--- src/rtl/t2b_decoder_if.sv ---
`default_nettype none
// ============================================================================
//  Module      : t2b_decoder_if
//  Description : Input/output handshake bundle of the thermometer-to-binary
//                decoder. The slave side is the decoder; the master side is the
//                producer/consumer environment.
//  Revision    : 1.0 - initial release
// ============================================================================
interface t2b_decoder_if #(
    parameter int BIN_WIDTH   = 3,
    parameter int THERM_WIDTH = 8
);
    logic                   in_valid;
    logic                   in_ready;
    logic [THERM_WIDTH-1:0] therm_in;
    logic                   out_valid;
    logic                   out_ready;
    logic [BIN_WIDTH-1:0]   bin_out;
    logic                   bubble_err;
    logic                   underflow;
    logic                   cnt_clr;
    logic [7:0]             bubble_cnt;

    modport slave (
        input  in_valid, therm_in, out_ready, cnt_clr,
        output in_ready, out_valid, bin_out, bubble_err, underflow, bubble_cnt
    );

    modport master (
        output in_valid, therm_in, out_ready, cnt_clr,
        input  in_ready, out_valid, bin_out, bubble_err, underflow, bubble_cnt
    );
endinterface
`default_nettype wire

--- src/rtl/t2b_decoder.sv ---
`default_nettype none
// ============================================================================
//  Module      : t2b_decoder
//  Description : Two-stage pipelined thermometer-to-binary decoder with bubble
//                detection, saturating bubble counter and valid/ready flow.
//                Define T2B_BUBBLE_CORR_EN to enable 3-input majority bubble
//                correction ahead of the priority encoder.
//  Revision    : 1.0 - initial release
// ============================================================================
module t2b_decoder #(
    parameter int BIN_WIDTH   = 3,
    parameter int THERM_WIDTH = 8   // must equal 2**BIN_WIDTH
) (
    input  wire logic        clk,
    input  wire logic        rst,
    t2b_decoder_if.slave     bus
);

    localparam logic [7:0] c_cnt_max = 8'hFF;

    // Stage S1: raw word
    logic                   r_s1_valid;
    logic [THERM_WIDTH-1:0] r_s1_word;

    // Stage S2: decode result
    logic                   r_out_valid;
    logic [BIN_WIDTH-1:0]   r_bin_out;
    logic                   r_bubble_err;
    logic                   r_underflow;
    logic [7:0]             r_bubble_cnt;

    logic                   w_s2_adv;
    logic                   w_in_ready;
    logic                   w_out_xfer;
    logic [THERM_WIDTH-1:0] w_corr;
    logic [BIN_WIDTH-1:0]   w_enc;
    logic                   w_underflow;
    logic                   w_bubble;

    assign w_s2_adv   = !r_out_valid || bus.out_ready;
    assign w_in_ready = !r_s1_valid || w_s2_adv;
    assign w_out_xfer = r_out_valid && bus.out_ready;

    // Legal codes are 2**k-1 with k>=1, i.e. nonzero and w & (w+1) == 0.
    assign w_bubble = (|r_s1_word) &&
                      (|(r_s1_word & (r_s1_word + THERM_WIDTH'(1))));

`ifdef T2B_BUBBLE_CORR_EN
    logic [THERM_WIDTH+1:0] w_ext;
    assign w_ext = {1'b0, r_s1_word, 1'b1};

    for (genvar gi = 0; gi < THERM_WIDTH; gi++) begin : g_corr
        assign w_corr[gi] = (w_ext[gi]   & w_ext[gi+1]) |
                            (w_ext[gi]   & w_ext[gi+2]) |
                            (w_ext[gi+1] & w_ext[gi+2]);
    end
`else
    assign w_corr = r_s1_word;
`endif

    always_comb begin
        w_enc = '0;
        for (int i = 0; i < THERM_WIDTH; i++) begin
            if (w_corr[i]) begin
                w_enc = BIN_WIDTH'(i);
            end
        end
    end

    assign w_underflow = ~|w_corr;

    always_ff @(posedge clk or posedge rst) begin
        if (rst) begin
            r_s1_valid <= 1'b0;
            r_s1_word  <= '0;
        end else if (w_in_ready) begin
            // When S1 is being drained and nothing arrives it empties.
            r_s1_valid <= bus.in_valid;
            if (bus.in_valid) begin
                r_s1_word <= bus.therm_in;
            end
        end
    end

    always_ff @(posedge clk or posedge rst) begin
        if (rst) begin
            r_out_valid  <= 1'b0;
            r_bin_out    <= '0;
            r_bubble_err <= 1'b0;
            r_underflow  <= 1'b0;
        end else if (w_s2_adv) begin
            r_out_valid <= r_s1_valid;
            if (r_s1_valid) begin
                r_bin_out    <= w_enc;
                r_bubble_err <= w_bubble;
                r_underflow  <= w_underflow;
            end
        end
    end

    always_ff @(posedge clk or posedge rst) begin
        if (rst) begin
            r_bubble_cnt <= '0;
        end else if (bus.cnt_clr) begin
            r_bubble_cnt <= '0;
        end else if (w_out_xfer && r_bubble_err && (r_bubble_cnt != c_cnt_max)) begin
            r_bubble_cnt <= r_bubble_cnt + 8'd1;
        end
    end

    assign bus.in_ready   = w_in_ready;
    assign bus.out_valid  = r_out_valid;
    assign bus.bin_out    = r_bin_out;
    assign bus.bubble_err = r_bubble_err;
    assign bus.underflow  = r_underflow;
    assign bus.bubble_cnt = r_bubble_cnt;

endmodule
`default_nettype wire

--- src/flat_wrapper.sv ---
// flat-port wrapper written by rule: the top's interface ports become plain ports
module t2b_decoder_flat 
#(
    parameter int BIN_WIDTH   = 3,
    parameter int THERM_WIDTH = 8                             
)
  (clk, rst, bus_in_valid, bus_therm_in, bus_out_ready, bus_cnt_clr, bus_in_ready, bus_out_valid, bus_bin_out, bus_bubble_err, bus_underflow, bus_bubble_cnt);
  t2b_decoder_if #(.BIN_WIDTH(BIN_WIDTH), .THERM_WIDTH(THERM_WIDTH)) bus_i ();
  input  wire logic clk;
  input  wire logic rst;
  input wire logic [$bits(bus_i.in_valid)-1:0] bus_in_valid;
  input wire logic [$bits(bus_i.therm_in)-1:0] bus_therm_in;
  input wire logic [$bits(bus_i.out_ready)-1:0] bus_out_ready;
  input wire logic [$bits(bus_i.cnt_clr)-1:0] bus_cnt_clr;
  output wire logic [$bits(bus_i.in_ready)-1:0] bus_in_ready;
  output wire logic [$bits(bus_i.out_valid)-1:0] bus_out_valid;
  output wire logic [$bits(bus_i.bin_out)-1:0] bus_bin_out;
  output wire logic [$bits(bus_i.bubble_err)-1:0] bus_bubble_err;
  output wire logic [$bits(bus_i.underflow)-1:0] bus_underflow;
  output wire logic [$bits(bus_i.bubble_cnt)-1:0] bus_bubble_cnt;
  assign bus_i.in_valid = bus_in_valid;
  assign bus_i.therm_in = bus_therm_in;
  assign bus_i.out_ready = bus_out_ready;
  assign bus_i.cnt_clr = bus_cnt_clr;
  assign bus_in_ready = bus_i.in_ready;
  assign bus_out_valid = bus_i.out_valid;
  assign bus_bin_out = bus_i.bin_out;
  assign bus_bubble_err = bus_i.bubble_err;
  assign bus_underflow = bus_i.underflow;
  assign bus_bubble_cnt = bus_i.bubble_cnt;
  t2b_decoder #(.BIN_WIDTH(BIN_WIDTH), .THERM_WIDTH(THERM_WIDTH)) u_core (.clk(clk), .rst(rst), .bus(bus_i));
endmodule
--- config.mk ---
export PLATFORM = ihp-sg13g2
export DESIGN_NAME = t2b_decoder_flat
export DESIGN_NICKNAME = d
export VERILOG_FILES = /design/src/rtl/t2b_decoder_if.sv /design/src/rtl/t2b_decoder.sv /design/src/flat_wrapper.sv
export SDC_FILE = /design/constraint.sdc
export NUM_CORES = 1
export LEC_CHECK = 0
export BUFFER_PORTS_ARGS = -buffer_cell sg13g2_buf_2
export CAP_MARGIN = 10
export CORE_UTILIZATION = 34
export DETAILED_ROUTE_END_ITERATION = 16
export GPL_ROUTABILITY_DRIVEN = 0
export SYNTH_ARGS = -nofsm -noshare
export SYNTH_HDL_FRONTEND = slang
export SYNTH_SLANG_ARGS = --single-unit
--- constraint.sdc ---
create_clock -name clk -period 1.3 [get_ports clk]
set_clock_uncertainty 0.2 [all_clocks]
set_input_delay 0.195 -clock clk [delete_from_list [all_inputs] [get_ports clk]]
set_output_delay 0.195 -clock clk [all_outputs]
set_load 0.02 [all_outputs]
Word-level counts from Yosys, hierarchy flattened
Cells that the tools add are included.
Widths: inputs -> output; s select.
{"block": "totals", "register_bits": 23, "input_bits": 13, "word_cells": 34}
{"block": "op_classes", "addsub": 2, "n_eq_ne": 1, "muxes": 9, "bitwise": 1, "reduce_logical": 14}
{"cell": "$add 8x1->8 const B", "n": 2}
{"cell": "$mux 8", "n": 2}
{"cell": "$reduce_or 8->1", "n": 2}
{"cell": "$mux 3", "n": 4}
{"cell": "$and 8x8->8", "n": 1}
{"cell": "$ne 8x8->1 const B", "n": 1}
{"cell": "$logic_and 1x1->1", "n": 4}
{"cell": "$mux 2", "n": 2}
{"cell": "$reduce_and 2->1", "n": 2}
{"cell": "$logic_not 1->1", "n": 3}
{"cell": "$logic_or 1x1->1", "n": 2}
{"cell": "$reduce_bool 2->1", "n": 1}
{"cell": "$mux 1", "n": 1}

Logic depth before layout (Yosys ltp)
Gate-level depths: netlist (run 1).
{"block": "logic_depth", "ltp_word": 7, "ltp_mapped": 4, "mapped_depth_nobuf": 4}

Worst setup path after synthesis (run 1)
Ideal clock, no wire load.
{"block": "synth_timing", "kind": "register -> register", "start": "register u_core.r_out_valid (netlist: u_core.bus.out_valid)", "end": "register u_core.r_s1_word[4]", "arrival_time_ns": 0.875, "required_ns": 0.978, "setup_slack_ns": 0.103, "path_stages_with_launch": 4, "cell_sequence": "dfrbpq_1 -> nand3b_1 -> nand2_2 -> mux2_1"}
{"block": "synth_via", "elab_chain_cells": 4}
{"element": "from (decl)", "line_no": "t2b_decoder.sv:26", "text": "logic r_out_valid;"}
{"element": "from (signal assigned)", "line_no": "t2b_decoder.sv:92", "text": "r_out_valid <= r_s1_valid;"}
{"element": "$logic_not 1->1", "line_no": "t2b_decoder.sv:40", "text": "assign w_s2_adv = !r_out_valid || bus.out_ready;"}
{"element": "$logic_or 1x1->1", "line_no": "t2b_decoder.sv:40"}
{"element": "$logic_or 1x1->1", "line_no": "t2b_decoder.sv:41", "text": "assign w_in_ready = !r_s1_valid || w_s2_adv;"}
{"element": "via bus_in_ready", "line_no": "flat_wrapper.sv:15", "text": "output wire logic [$bits(bus_i.in_ready)-1:0] bus_in_ready;"}
{"element": "$reduce_and 2->1 (no line)"}
{"element": "to (signal assigned)", "line_no": "t2b_decoder.sv:80", "text": "r_s1_word <= bus.therm_in;"}
{"element": "to (decl)", "line_no": "t2b_decoder.sv:23", "text": "logic [THERM_WIDTH-1:0] r_s1_word;"}
The timed path passes the listed nets, and every way through them passes these cells.
A chain may end at the register's enable or synchronous reset.

Worst setup path after layout (run 1)
{"block": "layout_timing", "start": "register u_core.r_bubble_cnt[1] (netlist: u_core.bus.bubble_cnt[1])", "end": "register u_core.r_bubble_cnt[6] (netlist: u_core.bus.bubble_cnt[6])"}
{"block": "layout_via", "elab_chain_cells": 3}
{"element": "from (decl)", "line_no": "t2b_decoder.sv:30", "text": "logic [7:0] r_bubble_cnt;"}
{"element": "from (signal assigned)", "line_no": "t2b_decoder.sv:107", "text": "r_bubble_cnt <= r_bubble_cnt + 8'd1;"}
{"element": "$add 8x1->8 or $ne 8x8->1 (tied branches)", "line_no": "t2b_decoder.sv:107, t2b_decoder.sv:106"}
{"element": "$mux 8 or $logic_and 1x1->1 (tied branches)", "line_no": "t2b_decoder.sv:106", "text": "end else if (w_out_xfer && r_bubble_err && (r_bubble_cnt != c_cnt_max)) begin"}
{"element": "$mux 8 or $reduce_bool 2->1 (tied branches)"}
Several ways; a longest one is shown, not always the timed one. The select of a mux whose other input is x is not followed.

==> metrics.log, run 1 <==
[metrics] outcome: complete, no violations
[metrics] Routed Wire Length: 3.50 mm
[metrics] Worst Max-Slew Pin Slew: 0.210 ns
[metrics] CTS tree: built
[metrics] setup repair after global routing missed its margin: no
[metrics] Synth Area per Inst: 18.8 um^2
[metrics] area share of the largest cell type after synthesis: 0.576
[metrics] input/output buffers: 27
[metrics] max-fanout violation count: 0
[metrics] number of sinks handled by clock tree synthesis: 23
[metrics] drt wl/cell: 23.0 um
[metrics] number of antenna violations at the first check in global routing: 0
[metrics] Placement Setup Slack: 0.139 ns
[metrics] combined area of all synthesized cells: 1960 um^2
[metrics] most instantiated cells after synthesis: sg13g2_dfrbpq_1, sg13g2_mux2_1, sg13g2_nor2_1, sg13g2_o21ai_1, sg13g2_inv_1
[metrics] clock latency on the worst-skew pair: 0.19 ns
[metrics] setup ws final: 0.123 ns
[metrics] Worst Path Class, Setup: reg -> reg
[metrics] Distinct cells, synth: 22
[metrics] yosys warns: 1
[metrics] most used flip-flop cell after synthesis: sg13g2_dfrbpq_1
[metrics] post-synth net total: 117
[metrics] Period Utilization, post-route: 0.905
[metrics] Crit. End Element: flop
[metrics] starting utilization of the core area: 0.361
[metrics] standard-cell rows: 19
[metrics] post-cts repair resize count: 0
[metrics] number of synthesized register bits: 23
[metrics] CTS Hold Bufs: 10
[metrics] endpoints failing hold: 0
[metrics] vias in the first global route: 910
[metrics] grt peak-use layer: Metal2
[metrics] maximum fanout along the worst path: 6
[metrics] level count of the clock H-tree: 2
[metrics] via count: 893
[metrics] pins over their slew limit: 0
[metrics] total setup buffers inserted after CTS: 0
[metrics] Pwr per Cell Area: 623 nW/um^2
[metrics] Max-slew headroom: 0.916
[metrics] Num CTS Buffers: 5
[metrics] die outline area: approximately 12000 um^2
[metrics] most common cell in the synthesized netlist: sg13g2_dfrbpq_1
[metrics] detailed-route DRC error count: 0
[metrics] Leak Pwr: 196 nW
[metrics] fraction of final layout cells with drive strength greater than 1: 0.237
[metrics] final antenna-violating net count: 0
[metrics] largest area contributor in the netlist: sg13g2_dfrbpq_1
[metrics] sequential element share of the synthesized area: 0.576
[metrics] number of inserted filler cells in the final layout: 328
[metrics] data arrival time of the critical path: 1.05 ns
[metrics] Die Ht: 111 um
[metrics] Tapcell Cnt: 0
[metrics] number of inserted diodes: 0
[metrics] achievable clock frequency: 850 MHz
[metrics] maximum number of pins on one net before global-route repair: 9
[metrics] ports placed on the boundary: 28
[metrics] GRT Overall Usage: 0.0444
[metrics] worst supply voltage drop on vdd: 0.00487 V
[metrics] Die W: 111 um
[metrics] half-perimeter wire length after placement: between 2 and 3 mm
[metrics] most area-consuming cells after synthesis: sg13g2_dfrbpq_1, sg13g2_mux2_1, sg13g2_nor2_1, sg13g2_o21ai_1, sg13g2_a21oi_1
[metrics] GR Metal2 Demand/Resource: 0.117
[metrics] total grt overflow: 0
[metrics] TritonRoute pass-1 iters: 4
[metrics] Post-Synthesis Cells: about 100
[metrics] max-cap violations: 0
[metrics] class of the worst hold path: in -> reg
[metrics] Floorplan Core Area: 5410 um^2
[metrics] clock tree root driver cell: sg13g2_buf_4
[metrics] flip-flop and latch area: 1130 um^2
[metrics] total area of multi-input combinational cells: slightly below 800 um^2
[metrics] Total Neg Setup Slack: 0 ns
[metrics] startpoint types: flop
[metrics] Area growth syn-to-layout: 26.8%
[metrics] number of DRC markers in iteration 0: 73
[metrics] clock tree buffer depth: 2
[metrics] Metal3 GRT Util: 0.0669
[metrics] via-per-instance ratio: 5.88
[metrics] required time of the critical path: 1.18 ns
[metrics] minimum clock period: roughly 1.2 ns
[metrics] Finish-stage setup viols: 0
[metrics] Post-layout nets: 166
[metrics] clock slew seen by the registers of the worst setup and hold paths: 0.04 ns
[metrics] Metal4 track demand over resource in global routing: 0
[metrics] wire length of the first global-routing pass: 5.92 mm
-- final timing paths --
kind                                                       from                              endpoint  slack (ns)  depth (start not counted)
max                        u_core.bus.bubble_cnt[1]$_DFFE_PP0P_  u_core.bus.bubble_cnt[6]$_DFFE_PP0P_        0.12                          4
min                                               bus_out_ready      u_core.bus.out_valid$_DFFE_PP0P_        0.06                          3
max reg2reg                u_core.bus.bubble_cnt[1]$_DFFE_PP0P_  u_core.bus.bubble_cnt[6]$_DFFE_PP0P_        0.12                          4
min reg2reg                   u_core.bus.bin_out[0]$_DFFE_PP0P_     u_core.bus.bin_out[0]$_DFFE_PP0P_        0.08                          2
max in group asynchronous                                   rst     u_core.bus.bubble_err$_DFFE_PP0P_        0.51                          3
min in group asynchronous                                   rst     u_core.bus.bin_out[0]$_DFFE_PP0P_        0.12                          2
-- layer usage --
layer	vias up	share of wire	wire length, um
Metal5	-	0	0
Metal1	484	-	-
Metal2	395	0.54	1890
Metal3	14	0.45	1570
Metal4	0	0.013	46
-- cells in the final DEF, fill, tap and decap left out, drive strengths merged, types with 5 or more instances in the layout --
| cell type | synthesis | routed |
|---|---|---|
| nor2b | 5 | 5 |
| dfrbpq | 23 | 23 |
| o21ai | 8 | 8 |
| inv | 7 | 8 |
| nand2 | 8 | 8 |
| a21oi | 6 | 6 |
| buf | 0 | 37 |
| dlygate4sd3 | 0 | 10 |
| nor2 | 10 | 10 |
| mux2 | 10 | 10 |
-- sequential cells by signal (all words and copies together), names as in the netlist --
register	count
u_core.bus.bubble_cnt	8
u_core.r_s1_word	8
u_core.bus.bin_out	3
u_core.bus.bubble_err	1
u_core.bus.out_valid	1
u_core.bus.underflow	1
u_core.r_s1_valid	1
-- cells by family after synthesis --
group / synth area share
flops: 0.576
mux: 0.0928
simple gates: 0.227
buf+inv: 0.0195
compound gates: 0.0844
-- critical path, stage by stage, from the launching register on --
cell and delay, ns:
sg13g2_dfrbpq_1 0.24, sg13g2_nand4_1 0.21, sg13g2_nor3_2 0.19, sg13g2_nand2_2 0.08, sg13g2_mux2_1 0.14
-- final cells by class --
| class | instances | share of cell area |
|---|---|---|
| Multi-Input combinational cell | 74 | 0.319 |
| Timing Repair Buffer | 42 | 0.180 |
| Inverter | 7 | 0.0154 |
| Clock buffer | 5 | 0.0293 |
| Clock inverter | 1 | 0.00219 |
| Sequential cell | 23 | 0.454 |
-- per-stage QoR --
step                      std cells  instance area (um^2)  utilization  power, W  hold slack [ns]
after floorplan                 104                  1960            -   0.00118           0.0509
after global placement          136                  2240        0.414   0.00125           0.0753
after detailed placement        136                  2240        0.414   0.00125           0.0790
after CTS                       152                  2480        0.458   0.00156           0.0515
after global routing            152                  2480        0.458   0.00161           0.0722
final                           152                  2480        0.458   0.00155           0.0553
-- power breakdown --
part | total [W] | internal (W) | switching (W)
clock network | 0.000292 | 0.000144 | 0.000148
registers | 0.00106 | 0.00103 | 0.0000391
logic | 0.000189 | 0.000101 | 0.0000878
Note: power is estimated with default switching activity, not from simulation.
==> run 2: changes to the inputs <==
ABC_AREA = 1   (was not set)
==> metrics.log, run 2 <==
[metrics] final antenna-violating net count: 0
[metrics] most used flip-flop cell after synthesis: sg13g2_dfrbpq_1
[metrics] largest area contributor in the netlist: sg13g2_dfrbpq_1
[metrics] leading cell types in the layout, fill and taps excluded: sg13g2_buf_2, sg13g2_inv_1, sg13g2_dfrbpq_1
[metrics] Num CTS Buffers: 5
[metrics] yosys warns: 1
[metrics] final std cells w/o fill: around 190
[metrics] worst supply voltage drop on vdd: 0.00450 V
[metrics] most instantiated cells after synthesis: sg13g2_dfrbpq_1, sg13g2_inv_1, sg13g2_nand2_1, sg13g2_a21oi_1, sg13g2_nor2_1
[metrics] count of buffering cells on the critical path with inverters included: 1
[metrics] Routed Wire Length: 3.67 mm
[metrics] Pwr per Cell Area: 601 nW/um^2
[metrics] number of cells after detailed placement: 167
[metrics] number of DRC markers in iteration 0: 35
[metrics] Area growth syn-to-layout: 28.9%
[metrics] number of inserted filler cells in the final layout: 340
[metrics] Worst Path Class, Setup: reg -> reg
[metrics] clock latency on the worst-skew pair: approximately 0.19 ns
[metrics] level count of the clock H-tree: 2
[metrics] Post-Synthesis Cells: about 130
[metrics] class of the worst hold path: in -> async
[metrics] setup ws final: 0.0863 ns
[metrics] total non-filler cell area in the finished layout: approximately 2600 um^2
[metrics] detailed-route DRC error count: 0
[metrics] input/output buffers: 27
[metrics] number of synthesized register bits: 23
[metrics] wire length of the first global-routing pass: 6.27 mm
[metrics] number of inserted diodes: 0
[metrics] critical path's slowest cell: sg13g2_dfrbpq_2
[metrics] max-fanout violation count: 0
[metrics] most area-consuming cells after synthesis: sg13g2_dfrbpq_1, sg13g2_a21oi_1, sg13g2_nand2_1, sg13g2_inv_1, sg13g2_nor2_1
[metrics] mux share of post-synthesis cell area: 0.00904
[metrics] Max-slew headroom: 0.909
[metrics] max-cap violations: 0
[metrics] Post-layout nets: just under 200
[metrics] sequential element share of the synthesized area: 0.562
[metrics] outcome: complete, no violations
[metrics] clock tree root driver cell: sg13g2_buf_4
[metrics] combined area of all synthesized cells: around 2000 um^2
[metrics] Floorplan Core Area: 5480 um^2
[metrics] Die W: 112 um
[metrics] maximum number of pins on one net before global-route repair: 9
[metrics] Tapcell Cnt: 0
[metrics] via-per-instance ratio: between 5 and 6
[metrics] Placement Setup Slack: -0.0419 ns
[metrics] Die Ht: 112 um
[metrics] dominant combinational cell family by area after synthesis: simple AND/OR/NAND/NOR gates
[metrics] required time of the critical path: between 1 and 1.5 ns
[metrics] CTS tree: built
[metrics] complex-gate fraction of the synthesized area: 0.117
[metrics] TritonRoute pass-1 iters: 4
[metrics] post-cts repair resize count: 0
[metrics] Worst Max-Slew Pin Slew: about 0.23 ns
[metrics] ordered list of cells on the worst path: nand3_1 > nor3_2 > nand4_1 > buf_4 > nand2_2 > nand2_2 > nand2_1 > nand2_1
[metrics] clock tree buffer depth: 2
[metrics] via count: 1002
[metrics] starting utilization of the core area: 0.366
[metrics] Synth Area per Inst: 15.3 um^2
[metrics] minimum clock period: 1.21 ns
[metrics] standard-cell rows: 19
[metrics] vias in the first global route: 1014
[metrics] pins over their slew limit: 0
[metrics] Distinct cells, synth: 18
[metrics] biggest cell delay along the critical path: 0.21 ns
[metrics] Crit. End Element: flop
[metrics] most common cell in the synthesized netlist: sg13g2_dfrbpq_1
[metrics] area fraction in and, or, nand and nor cells after synthesis: 0.239
[metrics] endpoints failing hold: 0
[metrics] number of antenna violations at the first check in global routing: 0
[metrics] drt wl/cell: 19.8 um
[metrics] Finish-stage setup viols: 0
[metrics] GRT Overall Usage: 0.0451
[metrics] data arrival time of the critical path: 1.09 ns
[metrics] placed standard-cell area: 2320 um^2
[metrics] maximum fanout along the worst path: 7
[metrics] commonest non-fill, non-tap cell in the layout: sg13g2_buf_2
[metrics] clock slew seen by the registers of the worst setup and hold paths: about 0.040 ns
[metrics] post-synth net total: 144
[metrics] achievable clock frequency: 824 MHz
[metrics] startpoint types: flop
[metrics] number of sinks handled by clock tree synthesis: 23
[metrics] ports placed on the boundary: 28
[metrics] fraction of synthesized cell area in xor and xnor cells: 0.00723
[metrics] area share of the largest cell type after synthesis: 0.562
[metrics] Leak Pwr: a little under 200 nW
[metrics] category of cells accounting for the largest share of critical-path delay: simple AND/OR/NAND/NOR gates
[metrics] fraction of final layout cells with drive strength greater than 1: 0.216
[metrics] Period Utilization, post-route: 0.934
[metrics] total grt overflow: 0
[metrics] die outline area: 12500 um^2
[metrics] half-perimeter wire length after placement: 2.94 mm
[run 2: cell count changes after synthesis, moves of 5 or more]
| cell | before | now |
|---|---|---|
| sg13g2_nand2_1 | 6 | 17 |
| sg13g2_nor2_1 | 10 | 15 |
| sg13g2_inv_1 | 7 | 22 |
| sg13g2_a21oi_1 | 6 | 15 |
| sg13g2_mux2_1 | 10 | 1 |
| sg13g2_nand3_1 | 3 | 10 |
| sg13g2_nor2b_1 | 5 | 0 |
[run 2: metal layers]
layer,track usage,routed length [um],up-vias
Metal3,0.0710,1600,13
Metal5,0,0,-
Metal2,0.115,2030,429
Metal1,-,-,560
Metal4,0,43,0
[run 2: cells by family after synthesis]
family                 after synthesis
AND/OR/NAND/NOR                     57
AO/OA/AOI/OAI                       25
buffers and inverters               24
flip-flops                          23
XOR/XNOR                             1
multiplexers                         1
[run 2: power by group]
group,internal [W],switching (W),total [W]
clock,0.000144,0.000149,0.000293
sequential,0.00102,0.0000328,0.00106
combinational,0.0000868,0.000118,0.000205
total,0.00126,0.000300,0.00156
[run 2: worst paths after layout]
check,from,end,slack (ns),depth (start not counted)
min in group clk,bus_out_ready,u_core.r_s1_valid$_DFFE_PP0P_,0.07,4
worst min-delay path,rst,u_core.r_s1_valid$_DFFE_PP0P_,0.04,2
worst min register to register,u_core.bus.bin_out[0]$_DFFE_PP0P_,u_core.bus.bin_out[0]$_DFFE_PP0P_,0.09,2
worst max register to register,u_core.bus.bubble_cnt[0]$_DFFE_PP0P_,u_core.bus.bubble_cnt[3]$_DFFE_PP0P_,0.09,8
worst max-delay path,u_core.bus.bubble_cnt[0]$_DFFE_PP0P_,u_core.bus.bubble_cnt[3]$_DFFE_PP0P_,0.09,8
max in group asynchronous,rst,u_core.bus.bubble_cnt[3]$_DFFE_PP0P_,0.56,3
[run 2: cell type report]
type | count | area, um^2 | area share
flip-flops and latches | 23 | 1130 | 0.438
multi-input cells | 84 | 746 | 0.288
repair buffers | 50 | 512 | 0.198
inverters | 22 | 120 | 0.0463
clock buffers | 5 | 72.6 | 0.0281
clock inverters | 1 | 5.44 | 0.00210
[run 2: timing repair]
| action | in CTS | in global routing |
|---|---|---|
| pin swaps | 0 | 2 |
| hold buffers | 10 | 0 |
| setup endpoints to repair | 5 | 4 |
| setup buffers | 1 | 1 |
| endpoints found under the hold margin | 10 | 0 |
[run 2: metrics by stage]
step           TNS [ns]  power [W]  utilization  hold slack, ns
2_1_floorplan    -0.206    0.00118            -          0.0477
3_3_place_gp          0    0.00125        0.424          0.0807
3_5_place_dp     -0.139    0.00126        0.424          0.0805
4_1_cts               0    0.00157        0.471          0.0440
5_1_grt        -0.00117    0.00163        0.472          0.0535
6_report              0    0.00156        0.472          0.0429
==> run 3: changes to the inputs <==
CORE_AREA = 18 18 81 84   (was not set)
CORE_UTILIZATION = not set   (was 34)
DIE_AREA = 0 0 99 102   (was not set)
PLACE_DENSITY = 0.78   (was not set)
==> metrics.log, run 3 (same netlist as run 2, synthesis figures left out) <==
[metrics] outcome: complete, no violations
[metrics] endpoints failing hold: 0
[metrics] via count: 1030
[metrics] Worst Path Class, Setup: reg -> reg
[metrics] Period Utilization, post-route: 0.955
[metrics] ports placed on the boundary: 28
[metrics] Reg power frac: 0.693
[metrics] half-perimeter wire length after placement: 2.72 mm
[metrics] Worst Max-Slew Pin Slew: 0.174 ns
[metrics] biggest cell delay along the critical path: 0.22 ns
[metrics] Crit. End Element: flop
[metrics] total grt overflow: 0
[metrics] drt wl/cell: 19.2 um
[metrics] Tapcell Cnt: 0
[metrics] required time of the critical path: around 1.2 ns
[metrics] launch instance of the worst min-delay path: bus_in_valid
[metrics] switching component of the power: 0.000309 W
[metrics] class of the worst hold path: in -> reg
[metrics] via-per-instance ratio: around 5.4
[metrics] maximum fanout along the worst path: 5
[metrics] Die Ht: 102 um
[metrics] Leak Pwr: approximately 110 nW
[metrics] worst supply voltage drop on vdd: 0.00675 V
[metrics] pins over their slew limit: 0
[metrics] startpoint types: flop
[metrics] detailed-route DRC error count: 0
[metrics] total non-filler cell area in the finished layout: 2600 um^2
[metrics] count of buffering cells on the critical path with inverters included: 1
[metrics] clock latency on the worst-skew pair: 0.20 ns
[metrics] clock slew seen by the registers of the worst setup and hold paths: 0.07 ns
[metrics] placed standard-cell area: 2320 um^2
[metrics] Finish-stage setup viols: 0
[metrics] maximum number of pins on one net before global-route repair: 9
[metrics] die outline area: 10100 um^2
[metrics] number of antenna violations at the first check in global routing: 0
[metrics] ordered list of cells on the worst path: nand3_1 > nor3_2 > nand4_1 > buf_2 > nand3_1 > nand2_1 > nor2_1
[metrics] clock tree buffer depth: 2
[metrics] Sw Share: 0.204
[metrics] max-fanout violation count: 0
[metrics] Num CTS Buffers: 5
[metrics] minimum clock period: approximately 1.2 ns
[metrics] max-cap violations: 0
[metrics] wire length of the first global-routing pass: 5.94 mm
[metrics] starting utilization of the core area: 0.500
[metrics] Placement Setup Slack: 0.0492 ns
[metrics] Max-slew headroom: 0.931
[metrics] achievable clock frequency: 806 MHz
[metrics] standard-cell rows: 17
[metrics] number of DRC markers in iteration 0: 63
[metrics] Die W: 99 um
[metrics] CTS tree: built
[metrics] setup ws final: 0.0587 ns
[metrics] Post-layout nets: 202
[metrics] input/output buffers: 27
[metrics] fraction of final layout cells with drive strength greater than 1: 0.237
[metrics] Pwr per Cell Area: 582 nW/um^2
[metrics] critical path's most frequent cell: sg13g2_nand3_1
[metrics] commonest non-fill, non-tap cell in the layout: sg13g2_buf_2
[metrics] critical path's slowest cell: sg13g2_dfrbpq_2
[metrics] data arrival time of the critical path: 1.13 ns
[metrics] relative contribution of the clock network to total power: 0.165
[metrics] Floorplan Core Area: 4010 um^2
[metrics] cell internal power dissipation: 0.00121 W
[metrics] TritonRoute pass-1 iters: 4
[metrics] number of cells after detailed placement: ~170
[metrics] GRT Overall Usage: 0.0538
[metrics] combinational fraction of design power: 0.142
[metrics] final antenna-violating net count: 0
[metrics] Area growth syn-to-layout: 29.7%
[metrics] vias in the first global route: 1015
[metrics] power after layout: 0.00151 W
[metrics] leading cell types in the layout, fill and taps excluded: sg13g2_buf_2, sg13g2_inv_1, sg13g2_dfrbpq_1
[metrics] Levels on crit path: 7
[metrics] Routed Wire Length: 3.65 mm
[metrics] number of sinks handled by clock tree synthesis: 23
[metrics] clock tree root driver cell: sg13g2_buf_2
[metrics] final std cells w/o fill: 190
[metrics] category of cells accounting for the largest share of critical-path delay: simple AND/OR/NAND/NOR gates
[metrics] number of inserted diodes: 0
[metrics] setup repair after global routing missed its margin: yes
[metrics] cell depth of the worst flop-to-flop path: 7
[metrics] WHS Path Cells: 3
[metrics] worst setup path startpoint: u_core.bus.bubble_cnt[1]$_DFFE_PP0P_
[metrics] Reg-to-Reg Start: u_core.bus.bubble_cnt[1]$_DFFE_PP0P_
[metrics] level count of the clock H-tree: 2
-- run 3: cell types whose count changed in the layout (fill, tap and decap cells not counted) --
| cell | change |
|---|---|
| sg13g2_buf_1 | +2 |
| sg13g2_buf_2 | +9 |
| sg13g2_buf_4 | -6 |
| sg13g2_nand2_1 | -2 |
| sg13g2_nand2_2 | +2 |
-- run 3: routing by layer --
| metal | GRT usage | vias to the layer above | wire length [um] | share of wire |
|---|---|---|---|---|
| Metal5 | 0 | - | 3 | 0.00082 |
| Metal4 | 0 | 2 | 60 | 0.016 |
| Metal3 | 0.0795 | 13 | 1550 | 0.42 |
| Metal2 | 0.142 | 449 | 2040 | 0.56 |
| Metal1 | - | 566 | - | - |
-- run 3: worst min-delay path, stage by stage --
cell and delay (ns):
sg13g2_buf_2 0.06, sg13g2_nand2_1 0.09, sg13g2_nand2_1 0.06
-- run 3: power by group through the flow --
| stage | registers (W) | clock network [W] | logic (W) |
|---|---|---|---|
| after CTS | 0.00105 | 0.000252 | 0.000209 |
| after detailed placement | 0.00107 | 0 | 0.000190 |
| after global placement | 0.00107 | 0 | 0.000185 |
| after global routing | 0.00105 | 0.000289 | 0.000238 |
| after floorplan | 0.00108 | 0 | 0.0000969 |
| final | 0.00105 | 0.000249 | 0.000215 |
-- run 3: repair_timing --
action,4_1_cts,5_1_grt
gates resized for setup,0,4
hold buffers,10,0
setup buffers,0,6
endpoints found under the hold margin,10,0
setup endpoints to repair,0,8
-- run 3: worst paths after layout --
check,slack (ns),end
min in group asynchronous,0.11,u_core.bus.underflow$_DFFE_PP0P_
worst min-delay path,0.02,u_core.r_s1_valid$_DFFE_PP0P_
worst min register to register,0.10,u_core.bus.underflow$_DFFE_PP0P_
worst max register to register,0.06,u_core.bus.bubble_cnt[1]$_DFFE_PP0P_
max in group asynchronous,0.59,u_core.bus.bubble_cnt[7]$_DFFE_PP0P_
worst max-delay path,0.06,u_core.bus.bubble_cnt[1]$_DFFE_PP0P_
-- run 3: layout make-up --
| type | instances | area, um^2 |
|---|---|---|
| Sequential cell | 23 | 1130 |
| Timing Repair Buffer | 53 | 533 |
| Clock buffer | 7 | 59.9 |
| Multi-Input combinational cell | 84 | 753 |
| Clock inverter | 1 | 5.44 |
| Inverter | 22 | 120 |
| Fill cell | 193 | 1410 |
-- run 3: per-stage QoR --
step	hold slack [ns]	TNS, ns	utilization
finish	0.0245	0	0.649
global route	0.0135	-0.156	0.649
CTS	0.0183	0	0.636
detailed placement	0.0847	0	0.579
global placement	0.0806	0	0.579
floorplan	0.0477	-0.206	-
